<file path="src/rtl/shared_reg_arbiter_if.sv">
// Bus bundle between NREQ requesters and the shared register arbiter.
// Requesters drive req/wdata/lock; the arbiter drives gnt/ack/q/busy and exposes its FSM state on state_dbg.
interface shared_reg_arbiter_if #(
    parameter int NREQ  = 4,
    parameter int WIDTH = 8
);
    // Handshake: req[i] is a level request held until ack[i]; gnt[i] marks the owner,
    // and the write lands (q updated, ack[i] pulsed) on the edge after gnt while req[i] is still high.
    logic [NREQ-1:0]       req;
    logic [NREQ*WIDTH-1:0] wdata;
    logic [NREQ-1:0]       lock;
    logic [NREQ-1:0]       gnt;
    logic [NREQ-1:0]       ack;
    logic [WIDTH-1:0]      q;
    logic                  busy;
    logic [1:0]            state_dbg;

    modport master (
        output req, wdata, lock,
        input  gnt, ack, q, busy, state_dbg
    );

    modport slave (
        input  req, wdata, lock,
        output gnt, ack, q, busy, state_dbg
    );
endinterface

</file>
<file path="src/rtl/shared_reg_arbiter.sv">
// Round-robin arbiter and write sequencer for one shared WIDTH-bit register.
// Define SHARED_REG_ARB_LOCK_EN to add the HOLD state (locked back-to-back writes).
module shared_reg_arbiter #(
    parameter int               NREQ      = 4,
    parameter int               WIDTH     = 8,
    parameter logic [WIDTH-1:0] RESET_VAL = '0
) (
    input logic                 clk,
    input logic                 reset,
    shared_reg_arbiter_if.slave bus
);
    localparam int IW  = $clog2(NREQ);
    localparam int IW1 = IW + 1;
    localparam logic [IW:0] NREQ_W = IW1'(NREQ);

`ifdef SHARED_REG_ARB_LOCK_EN
    typedef enum logic [1:0] {IDLE = 2'd0, GRANT = 2'd1, HOLD = 2'd2} state_t;
`else
    typedef enum logic [1:0] {IDLE = 2'd0, GRANT = 2'd1} state_t;
`endif

    state_t           state;
    logic [IW-1:0]    ptr;
    logic [NREQ-1:0]  gnt_r;
    logic [NREQ-1:0]  ack_r;
    logic [WIDTH-1:0] q_r;

    logic [NREQ-1:0]  req_rot;
    logic             win_found;
    logic [IW:0]      win_off;
    logic [IW:0]      win_sum;
    logic [IW:0]      nxt_sum;
    logic [IW-1:0]    win_idx;
    logic [IW-1:0]    next_ptr;

    // Rotate requests so bit 0 is the requester at ptr; the first set bit is the winner.
    always_comb begin
        req_rot   = NREQ'({bus.req, bus.req} >> ptr);
        win_found = 1'b0;
        win_off   = '0;
        for (int k = 0; k < NREQ; k++) begin
            if (!win_found && req_rot[k]) begin
                win_found = 1'b1;
                win_off   = IW1'(k);
            end
        end
        win_sum  = {1'b0, ptr} + win_off;
        win_idx  = (win_sum >= NREQ_W) ? IW'(win_sum - NREQ_W) : IW'(win_sum);
        nxt_sum  = {1'b0, win_idx} + IW1'(1);
        next_ptr = (nxt_sum >= NREQ_W) ? '0 : IW'(nxt_sum);
    end

    logic             sel_req;
    logic [WIDTH-1:0] sel_data;

    always_comb begin
        sel_req  = |(bus.req & gnt_r);
        sel_data = '0;
        for (int i = 0; i < NREQ; i++) begin
            if (gnt_r[i]) sel_data = sel_data | bus.wdata[i*WIDTH +: WIDTH];
        end
    end

`ifdef SHARED_REG_ARB_LOCK_EN
    logic sel_lock;
    assign sel_lock = |(bus.lock & gnt_r);
`else
    logic lock_unused;
    assign lock_unused = ^bus.lock;
`endif

    always_ff @(posedge clk or posedge reset) begin
        if (reset) begin
            state <= IDLE;
            ptr   <= '0;
            gnt_r <= '0;
            ack_r <= '0;
            q_r   <= RESET_VAL;
        end else begin
            ack_r <= '0;
            case (state)
                IDLE: begin
                    if (win_found) begin
                        gnt_r <= NREQ'(1) << win_idx;
                        ptr   <= next_ptr;
                        state <= GRANT;
                    end
                end
`ifdef SHARED_REG_ARB_LOCK_EN
                GRANT, HOLD: begin
`else
                GRANT: begin
`endif
                    // wdata is taken at this edge, not at the grant edge; a withdrawn request writes nothing.
                    if (sel_req) begin
                        q_r   <= sel_data;
                        ack_r <= gnt_r;
                    end
`ifdef SHARED_REG_ARB_LOCK_EN
                    if (sel_req && sel_lock) begin
                        state <= HOLD;
                    end else begin
                        gnt_r <= '0;
                        state <= IDLE;
                    end
`else
                    gnt_r <= '0;
                    state <= IDLE;
`endif
                end
                default: begin
                    gnt_r <= '0;
                    state <= IDLE;
                end
            endcase
        end
    end

    assign bus.gnt       = gnt_r;
    assign bus.ack       = ack_r;
    assign bus.q         = q_r;
    assign bus.busy      = (state != IDLE);
    assign bus.state_dbg = state;
endmodule

</file>
<file path="src/flat_wrapper.sv">
// flat-port wrapper written by rule: the top's interface ports become plain ports
module shared_reg_arbiter_flat 
#(
    parameter int               NREQ      = 4,
    parameter int               WIDTH     = 8,
    parameter logic [WIDTH-1:0] RESET_VAL = '0
)
  (clk, reset, bus_req, bus_wdata, bus_lock, bus_gnt, bus_ack, bus_q, bus_busy, bus_state_dbg);
  shared_reg_arbiter_if #(.NREQ(NREQ), .WIDTH(WIDTH)) bus_i ();
  input logic clk;
  input logic reset;
  input wire logic [$bits(bus_i.req)-1:0] bus_req;
  input wire logic [$bits(bus_i.wdata)-1:0] bus_wdata;
  input wire logic [$bits(bus_i.lock)-1:0] bus_lock;
  output wire logic [$bits(bus_i.gnt)-1:0] bus_gnt;
  output wire logic [$bits(bus_i.ack)-1:0] bus_ack;
  output wire logic [$bits(bus_i.q)-1:0] bus_q;
  output wire logic [$bits(bus_i.busy)-1:0] bus_busy;
  output wire logic [$bits(bus_i.state_dbg)-1:0] bus_state_dbg;
  assign bus_i.req = bus_req;
  assign bus_i.wdata = bus_wdata;
  assign bus_i.lock = bus_lock;
  assign bus_gnt = bus_i.gnt;
  assign bus_ack = bus_i.ack;
  assign bus_q = bus_i.q;
  assign bus_busy = bus_i.busy;
  assign bus_state_dbg = bus_i.state_dbg;
  shared_reg_arbiter #(.NREQ(NREQ), .WIDTH(WIDTH), .RESET_VAL(RESET_VAL)) u_core (.clk(clk), .reset(reset), .bus(bus_i));
endmodule
</file>
<file path="config.mk">
export PLATFORM = asap7
export DESIGN_NAME = shared_reg_arbiter_flat
export DESIGN_NICKNAME = d
export VERILOG_FILES = /design/src/rtl/shared_reg_arbiter_if.sv /design/src/rtl/shared_reg_arbiter.sv /design/src/flat_wrapper.sv
export SDC_FILE = /design/constraint.sdc
export NUM_CORES = 1
export LEC_CHECK = 0
export BUFFER_PORTS_ARGS = -buffer_cell BUFx2_ASAP7_75t_R
export CORE_ASPECT_RATIO = 1.1
export CORE_MARGIN = 0.5
export CORE_UTILIZATION = 30
export CORNER = BC
export DETAILED_ROUTE_END_ITERATION = 10
export HOLD_SLACK_MARGIN = 12.0
export SLEW_MARGIN = 20
export SYNTH_ARGS = -nofsm -noshare
export SYNTH_HDL_FRONTEND = slang
export SYNTH_SLANG_ARGS = --single-unit
export TNS_END_PERCENT = 50
</file>
<file path="constraint.sdc">
# times in ps, capacitances in fF
create_clock -name clk -period 170 [get_ports clk]
set_input_delay 34 -clock clk [delete_from_list [all_inputs] [get_ports clk]]
set_output_delay 34 -clock clk [all_outputs]
set_load 1 [all_outputs]
</file>
==> flow_summary.yaml, run 1 <==
outcome:
  outcome: "finished clean"
timing:
  hold_slack_ps: 23.6
  finClkSkew_ps: 3.43
  period_share_pct: 97.0
  drv_slew: 0
  setup_ws_ps: 5.16
  finalSetupViolations: 0
  hold_viol: 0
  timing.slew.headroom_pct: 62.9
  max_freq_mhz: 6070
  rsz0062_at_grt: "no"
  worst_pin_slew_ps: 119
  layout_min_cycle_time_ps: 165
  fin_setup_tns_ps: 0
yosys:
  synth.top_cell.area_share_pct: 39.8
  synth-seq-cells: 19
  synth-compound-area-share_pct: 32.2
  syn_area_per_cell_sq_um: 0.135
  yosys_warnings: 1
  synth_fa_ha_area_share_pct: 0
  synth_comb_area_leader: "compound AO/OA/AOI/OAI gates"
  syn_area_sq_um: 18.1
  yosysUniqueCellTypes: 30
  synth_xor_area_share_pct: 0
  synth.yosys.seq_area_share_pct: 39.8
  synth_top_cell_by_area: "DFFASRHQNx1"
  synthSimpleGateAreaFrac_pct: 14.3
  ys_top_cells_by_area: "DFFASRHQNx1 (40%), AO22x1 (8.7%), AO221x1 (8.1%)"
  postSynthCellCount: 134
power_and_ir_drop:
  finalPower_mw: 0.872
  power_density_mw_per_mm2: 34800
  ir_drop_mv: 5.33
  p_leak_nw: 11.6
detailed_routing:
  wl_m4_um: 32
  m3_length_um: 172
  drc: 0
  dr.pass1.iters: 3
  drt-m2-wl_um: 145
  wl_per_cell_um: 1.40
  routed_wl_um: 378
  detailroute.via_count: 1508
  dr.first_iter.drc_count: 33
  drt-vias-per-instance: 5.59
  ant_nets: 0
worst_setup_path:
  cp_slowest_stage_delay_ps: 46
  slowest_stage: "DFFASRHQNx1"
  worstSetupPathType: "reg -> out"
  critPathMaxFanout: 10
  path_cells: "INVx1 -> BUFx3 -> BUFx2"
  cp_num_buf_inv: 3
  crit_family: "buffers and inverters"
  cp-end-kind: "primary output"
  worst-endpoint-required_ps: 136
  arrival_ps: 131
  startpoint_type: "register"
floorplan:
  io_pins: 61
  core_sq_um: 59.5
  floorplan.initialDensity_pct: 30.4
  die_h_um: 9.15
  die_x_um: 8.41
  rows: 30
  die_area_sq_um: 76.9
clocking:
  postCtsHoldBufs: 0
  cts_htree_levels: 1
  cts_tree: "built"
  cts_root_buf: "BUFx2"
  numCtsBuffers: 3
  clock_path_buffers: 2
  clk-insertion-delay-late_ps: 35
  clk_pin_slew_ps: 26
  clock_sinks: 19
cells_and_area:
  finish.net_count: 253
  mostFrequentLayoutCells: "BUFx2 (58), INVx1 (24), DFFASRHQNx1 (19), TIEHIx1 (19), AO22x1 (12)"
  final_common_cell: "BUFx2"
  final_core_util_pct: 42.2
  area_growth_syn_to_layout_pct: 38.5
  finish.instance_area_sq_um: 25.1
  drive_gt1_share_pct: 43.8
  layout.cells.non_filler: 270
  n_antenna_cell: 0
  fillers: 351
global_routing:
  grt_pass1_vias: 1457
  grt_max_degree: 20
  grt_overflow: 0
  grt_pass1_wl_um: 607
  grt_usage_pct: 6.23
placement:
  postPlaceCellArea_sq_um: 24.2
  place_inst: 262
  dp_slack_ps: 0.426
  gp_congestion: 0.504
  dpl.hpwl_um: 284
  port_buffers: 55
flow_run:
  drv_cap: 0
hold_path:
  hold_path.class: "in -> async"
-- cells by family after synthesis --
kind of cell,count (synthesis)
other cells,2
flops,19
compound gates,47
buf+inv,38
simple gates,28
-- final timing paths --
kind                                        start                end  slack [ps]  cells after the start
worst max-delay path            u_core.bus.gnt[0]         bus_gnt[0]           5                      3
worst min-delay path                        reset    u_core.bus.q[1]          24                      2
worst max register to register      u_core.ptr[0]  u_core.bus.gnt[3]           6                      6
worst min register to register  u_core.bus.gnt[3]  u_core.bus.ack[3]          40                      1
max in group asynchronous                   reset    u_core.bus.q[6]         126                      2
min in group clk                     bus_wdata[3]    u_core.bus.q[3]          26                      3
-- sequential cells by signal (all words and copies together), names as in the netlist --
signal / count
u_core.bus.gnt: 4
u_core.bus.q: 8
u_core.bus.state_dbg: 1
u_core.ptr: 2
u_core.bus.ack: 4
-- what timing repair did --
item	4_1_cts	5_1_grt
setup buffers	3	1
setup endpoints to repair	1	3
resized for setup	0	2
-- final cells by class --
class / instances / area [sq um] / area share, %
flip-flops and latches: 19 / 7.20 / 28.7
inverters: 25 / 1.14 / 4.53
repair buffers: 67 / 5.23 / 20.9
tie cells: 20 / 0.875 / 3.49
well taps: 60 / 1.75 / 6.98
multi-input cells: 75 / 8.43 / 33.6
clock buffers: 4 / 0.452 / 1.80
-- cell usage after synthesis --
library cell,count
AO22x1,12
AO21x2,1
NOR2x1,6
AND2x2,2
OR2x2,1
OA22x2,1
OR4x1,2
OA211x2,1
AO221x1,10
INVx1,24
OA21x2,11
AOI211x1,1
AND2x4,1
OA33x2,1
TIELOx1,1
NAND2x2,1
AO32x1,3
BUFx2,8
AOI21x1,1
DFFASRHQNx1,19
AND3x1,3
BUFx4f,2
INVx4,1
OAI21x1,1
AO21x1,3
OAI22x1,1
OR3x1,3
NAND2x1,9
TIEHIx1,1
BUFx6f,3
-- metal layers --
| metal | share of wire (%) | track usage (%) |
|---|---|---|
| M7 | 0 | 0 |
| M6 | 0 | 0 |
| M5 | 7.4 | 3.27 |
| M4 | 8.5 | 1.39 |
| M3 | 46 | 11.4 |
| M2 | 38 | 14.6 |
-- power by group --
group / internal [mW] / leakage [nW] / total [mW] / switching (mW)
logic: 0.272 / 9.05 / 0.469 / 0.197
clock network: 0.0637 / 0.359 / 0.119 / 0.0554
registers: 0.234 / 2.16 / 0.284 / 0.0499
Power figures use the tool's default switching activity.
==> inputs of run 2 (changes only) <==
--- a/config.mk
+++ b/config.mk
@@ -6,7 +6,6 @@
 export NUM_CORES = 1
 export LEC_CHECK = 0
 export BUFFER_PORTS_ARGS = -buffer_cell BUFx2_ASAP7_75t_R
-export CORE_ASPECT_RATIO = 1.1
 export CORE_MARGIN = 0.5
 export CORE_UTILIZATION = 30
 export CORNER = BC
==> run 2 against run 1 <==
  * Largest cell class unchanged
  * Combinational power fell by 1%
  * Sequential power decreased by 2%
  * Wire length is 3.7% higher
  * Hold slack improved by 0.085 ps
  * Count of clock-buffer cells in the layout stayed put
  * Critical path depth increased by 3
==> flow_summary.yaml, run 2 (synthesis results as in run 1) <==
outcome:
  outcome: "finished clean"
detailed_routing:
  detailroute.via_count: 1520
  drc: 0
  wl_m4_um: 41
  dr.pass1.iters: 2
  m3_length_um: 173
  ant_nets: 0
  dr.first_iter.drc_count: 45
  drt-vias-per-instance: 5.78
  drt-m2-wl_um: 145
  routed_wl_um: 392
  wl_per_cell_um: 1.49
timing:
  finClkSkew_ps: 2.84
  period_share_pct: 96.5
  timing.slew.headroom_pct: 63.5
  rsz0062_at_grt: "no"
  worst_pin_slew_ps: 117
  layout_min_cycle_time_ps: 164
  drv_slew: 0
  max_freq_mhz: 6100
  finalSetupViolations: 0
  fin_setup_tns_ps: 0
  hold_viol: 0
global_routing:
  grt_pass1_wl_um: 655
  grt_usage_pct: 6.75
  grt_max_degree: 21
  grt_overflow: 0
  grt_pass1_vias: 1503
worst_setup_path:
  reg2reg_setup_slack_ps: 6
  slowest_stage: "DFFASRHQNx1"
  startpoint_type: "register"
  worstSetupPathType: "reg -> reg"
  arrival_ps: 186
  r2r-start: "u_core.ptr[0]"
  cp_slowest_stage_delay_ps: 45
  critPathMaxFanout: 9
  worst-endpoint-required_ps: 192
  r2r_cells: 6
  path_cells: "BUFx6f -> AND2x2 -> OR4x1 -> AND3x1 -> NAND2x1 -> OA211x2"
  regToRegEndpoint: "u_core.bus.gnt[3]"
  cp-end-kind: "register"
cells_and_area:
  layout.cells.non_filler: 263
  largest_reg_flops: 8
  finish.net_count: 250
  final_common_cell: "BUFx2"
  area_growth_syn_to_layout_pct: 35.5
  n_antenna_cell: 0
  mostFrequentLayoutCells: "BUFx2 (59), INVx1 (24), DFFASRHQNx1 (19), TIEHIx1 (19), AO22x1 (12)"
  drive_gt1_share_pct: 43.0
clocking:
  clock_sinks: 19
  clock_path_buffers: 2
  numCtsBuffers: 3
  clk-insertion-delay-late_ps: 33
  clk_pin_slew_ps: 24
  cts_root_buf: "BUFx2"
  cts_tree: "built"
  cts_setup_buffers: 0
  cts_htree_levels: 1
power_and_ir_drop:
  ir_drop_mv: 5.82
  power_density_mw_per_mm2: 33500
  p_leak_nw: 11.1
floorplan:
  die_h_um: 8.77
  die_x_um: 8.77
  core_sq_um: 58.4
  io_pins: 61
  rows: 28
  die_area_sq_um: 76.9
  floorplan.initialDensity_pct: 31.0
flow_run:
  drv_cap: 0
placement:
  place_inst: 259
  gp_congestion: 0.528
  port_buffers: 55
  dpl.hpwl_um: 303
hold_path:
  hold_path.class: "in -> async"
[run 2: changes by cell type in the layout (fill, tap and decap cells not counted), sizes merged]
| cell | before | now |
|---|---|---|
| BUF | 71 | 68 |
[run 2: worst max-delay path, delay by kind of cell, from the launching register on]
family,cells,cell delay (ps)
AND/OR/NAND/NOR,4,68
flip-flops,1,45
AO/OA/AOI/OAI,1,20
buffers and inverters,1,18
[run 2: layer usage]
layer	vias up	part of all wire, %	global-route usage (%)
M1	589	-	-
M2	790	37	14.8
M3	105	44	13.0
M4	36	10	1.93
M5	0	7.9	3.43
M6	0	0	0
M7	-	0	0
[run 2: layout make-up]
class	instances	area (sq um)
Tie cell	20	0.875
Clock buffer	4	0.292
Multi-Input combinational cell	75	8.43
Inverter	25	1.14
Timing Repair Buffer	64	4.97
Fill cell	324	33.8
Tap cell	56	1.63
Sequential cell	19	7.20
[run 2: timing repair]
item                       in CTS  in global routing
setup endpoints to repair       0                  1
gates resized for setup         0                  1
hold buffers                    0                  0
[run 2: metrics by stage]
step | setup WS (ps) | hold WS, ps | util [%] | power (mW) | instance area, sq um
6_report | 5.96 | 23.7 | 42.0 | 0.823 | 24.5
5_1_grt | 0.104 | 26.0 | 42.0 | 0.858 | 24.5
4_1_cts | 4.11 | 26.0 | 41.9 | 0.825 | 24.5
3_5_place_dp | 9.83 | 39.5 | 41.4 | 0.746 | 24.2
3_3_place_gp | 10.2 | 39.5 | 41.4 | 0.742 | 24.2
2_1_floorplan | 11.9 | 38.9 | - | 0.625 | 18.9
[run 2: power breakdown]
| part | leakage, nW | switching (mW) | internal (mW) |
|---|---|---|---|
| logic | 8.76 | 0.203 | 0.259 |
| clock network | 0.174 | 0.0503 | 0.0315 |
| registers | 2.16 | 0.0450 | 0.234 |
[run 2: worst max path at each step]
stage / from / end / slack (ps) / cells after the start
global route: u_core.bus.gnt[2] / bus_gnt[2] / 0.1 / 3
detailed placement: bus_req[2] / u_core.ptr[1] / 10 / 6
floorplan: u_core.bus.state_dbg[0] / u_core.bus.q[6] / 12 / 5
global placement: u_core.ptr[0] / u_core.bus.gnt[3] / 10 / 6
CTS: u_core.bus.gnt[0] / bus_gnt[0] / 4 / 3
finish: u_core.ptr[0] / u_core.bus.gnt[3] / 6 / 6
==> inputs of run 3 (changes only) <==
--- a/config.mk
+++ b/config.mk
@@ -5,6 +5,7 @@
 export SDC_FILE = /design/constraint.sdc
 export NUM_CORES = 1
 export LEC_CHECK = 0
+export ABC_AREA = 1
 export BUFFER_PORTS_ARGS = -buffer_cell BUFx2_ASAP7_75t_R
 export CORE_MARGIN = 0.5
 export CORE_UTILIZATION = 30
==> run 3 against run 2 <==
  * Largest power group unchanged
  * The run now ends with negative setup slack unresolved
  * Via count is 14% higher
  * Critical path type unchanged
  * Final area is 28% higher
  * Count of clock-buffer cells in the layout unchanged
  * Sequential share of layout area is 6.4 points lower
  * Register-to-register slack got worse by 55 ps
==> flow_summary.yaml, run 3 <==
worst_setup_path:
  cp-end-kind: "register"
  critPathMaxFanout: 6
  r2r-start: "u_core.ptr[0]"
  arrival_ps: 240
  worstSetupPathType: "reg -> reg"
  regToRegEndpoint: "u_core.bus.gnt[2]"
  worst-endpoint-required_ps: 192
  startpoint_type: "register"
  reg2reg_setup_slack_ps: -49
  r2r_cells: 12
yosys:
  synth.most_common_cell: "INVx1"
  ys_top_cells_by_area: "DFFASRHQNx1 (33%), AO22x1 (11%), NAND2x2 (6.0%)"
  postSynthCellCount: 169
  syn_area_per_cell_sq_um: 0.128
  netlist_top_cells_count: "INVx1 (29), DFFASRHQNx1 (19), AO22x1 (18)"
  synthFlopType: "DFFASRHQNx1"
  async_flop_share_pct: 100
  synth.top_cell.area_share_pct: 33.2
  yosys_warnings: 1
  syn_area_sq_um: 21.7
  synth.yosys.seq_area_share_pct: 33.2
  synth_top_cell_by_area: "DFFASRHQNx1"
  synth-seq-cells: 19
  yosysUniqueCellTypes: 24
global_routing:
  grt_usage_pct: 6.79
  grt_overflow: 0
  grt_pass1_vias: 1778
  grt_pass1_wl_um: 780
  grt_max_degree: 20
timing:
  drv_slew: 0
  hold_viol: 0
  timing.slew.headroom_pct: 62.6
  finClkSkew_ps: 2.61
  layout_min_cycle_time_ps: 219
  finalSetupViolations: 7
  period_share_pct: 129
  rsz0062_at_grt: "yes"
  max_freq_mhz: 4570
  setup_ws_ps: -48.6
  worst_pin_slew_ps: 120
  hold_slack_ps: 23.3
detailed_routing:
  detailroute.via_count: 1730
  routed_wl_um: 456
  drt-vias-per-instance: 5.24
  top_layer: "M6"
  ant_nets: 0
  m3_length_um: 222
  wl_per_cell_um: 1.38
  drt-m2-wl_um: 175
  dr.pass1.iters: 2
  dr.first_iter.drc_count: 33
  drc: 0
  wl_m4_um: 44
cells_and_area:
  finish.net_count: 311
  n_antenna_cell: 0
  final_common_cell: "BUFx2"
  layout.cells.non_filler: 330
  drive_gt1_share_pct: 48.1
  finish.instance_area_sq_um: 31.3
  mostFrequentLayoutCells: "BUFx2 (58), INVx1 (28), BUFx3 (25)"
  area_growth_syn_to_layout_pct: 44.3
  final_core_util_pct: 44.4
  largest_reg_flops: 8
flow_run:
  drv_cap: 0
placement:
  dp_slack_ps: -50.3
  postPlaceCellArea_sq_um: 30.1
  place_inst: 321
  port_buffers: 55
  dpl.hpwl_um: 375
  gp_congestion: 0.508
floorplan:
  rows: 31
  die_x_um: 9.51
  die_area_sq_um: 90.4
  die_h_um: 9.51
  core_sq_um: 70.5
  floorplan.initialDensity_pct: 30.8
  io_pins: 61
clocking:
  numCtsBuffers: 3
  postCtsHoldBufs: 0
  clock_path_buffers: 2
  clk-insertion-delay-late_ps: 34
  clk_pin_slew_ps: 24
  cts_tree: "built"
  cts_root_buf: "BUFx2"
  cts_htree_levels: 1
  clock_sinks: 19
power_and_ir_drop:
  switchingPower_mw: 0.659
  pwr-share-seq_pct: 16.9
  power_density_mw_per_mm2: 45600
  pwr-share-comb_pct: 75.0
  netSwitchingFraction_pct: 46.1
  p_leak_nw: 16.9
  p_clk_share_pct: 8.1
  p_int_mw: 0.770
  ir_drop_mv: 9.03
outcome:
  outcome: "finished with violations"
  violations: "negative setup slack"
hold_path:
  hold_path.class: "in -> async"
run 3: repair_timing:
| action | in CTS | in global routing |
|---|---|---|
| pin swaps | 7 | 5 |
| endpoints found under the setup margin | 7 | 9 |
| cloned | 1 | 0 |
| resized for setup | 10 | 0 |
| endpoints found under the hold margin | 0 | 0 |
| setup buffers | 4 | 0 |
run 3: power by group through the flow:
stage	clock, mW	combinational (mW)	sequential [mW]
after CTS	0.118	1.08	0.242
after global routing	0.125	1.13	0.244
after detailed placement	0	1.02	0.245
after floorplan	0	0.766	0.248
final	0.116	1.07	0.241
after global placement	0	1.01	0.245
run 3: logic make-up after synthesis:
kind of cell / synth area share, %
compound gates: 31.4
xor+xnor: 0.739
buf+inv: 11.2
flops: 33.2
other cells: 0.403
simple gates: 23.1
run 3: final cells by class:
class	count	area [sq um]
Fill cell	398	39.2
Multi-Input combinational cell	107	12.3
Sequential cell	19	7.20
Timing Repair Buffer	86	7.07
Tap cell	62	1.81
Inverter	32	1.57
Tie cell	20	0.875
Clock buffer	4	0.452
run 3: per-layer routing:
layer  vias up  track usage [%]
M1         723                -
M2         905             15.5
M3          77             13.9
M4          23             1.70
M5           2             1.87
M6           0                0
M7           -                0
run 3: worst max path at each step:
stage	start	cells past startpoint	to	slack [ps]
floorplan	u_core.ptr[0]	11	u_core.bus.gnt[2]	-45
global placement	u_core.ptr[0]	11	u_core.ptr[1]	-49
detailed placement	u_core.ptr[0]	11	u_core.bus.gnt[2]	-50
CTS	u_core.ptr[0]	10	u_core.bus.gnt[2]	-50
global route	u_core.ptr[0]	12	u_core.ptr[1]	-60
finish	u_core.ptr[0]	12	u_core.bus.gnt[2]	-49
run 3: stage by stage:
step,TNS [ps],total power [mW]
6_report,-263,1.43
5_1_grt,-344,1.50
4_1_cts,-272,1.44
3_5_place_dp,-278,1.26
3_3_place_gp,-266,1.26
2_1_floorplan,-233,1.01
run 3: critical path, stage by stage, from the launching register on:
cell and delay, ps:
DFFASRHQNx1 49, BUFx6f 21, BUFx6f 15, NAND2x2 9
BUFx3 13, AOI21x1 7, NOR2x1 11, OAI21x1 13
AOI21x1 12, INVx1 8, AOI21x1 15, OAI21x1 20
NAND2x2 10
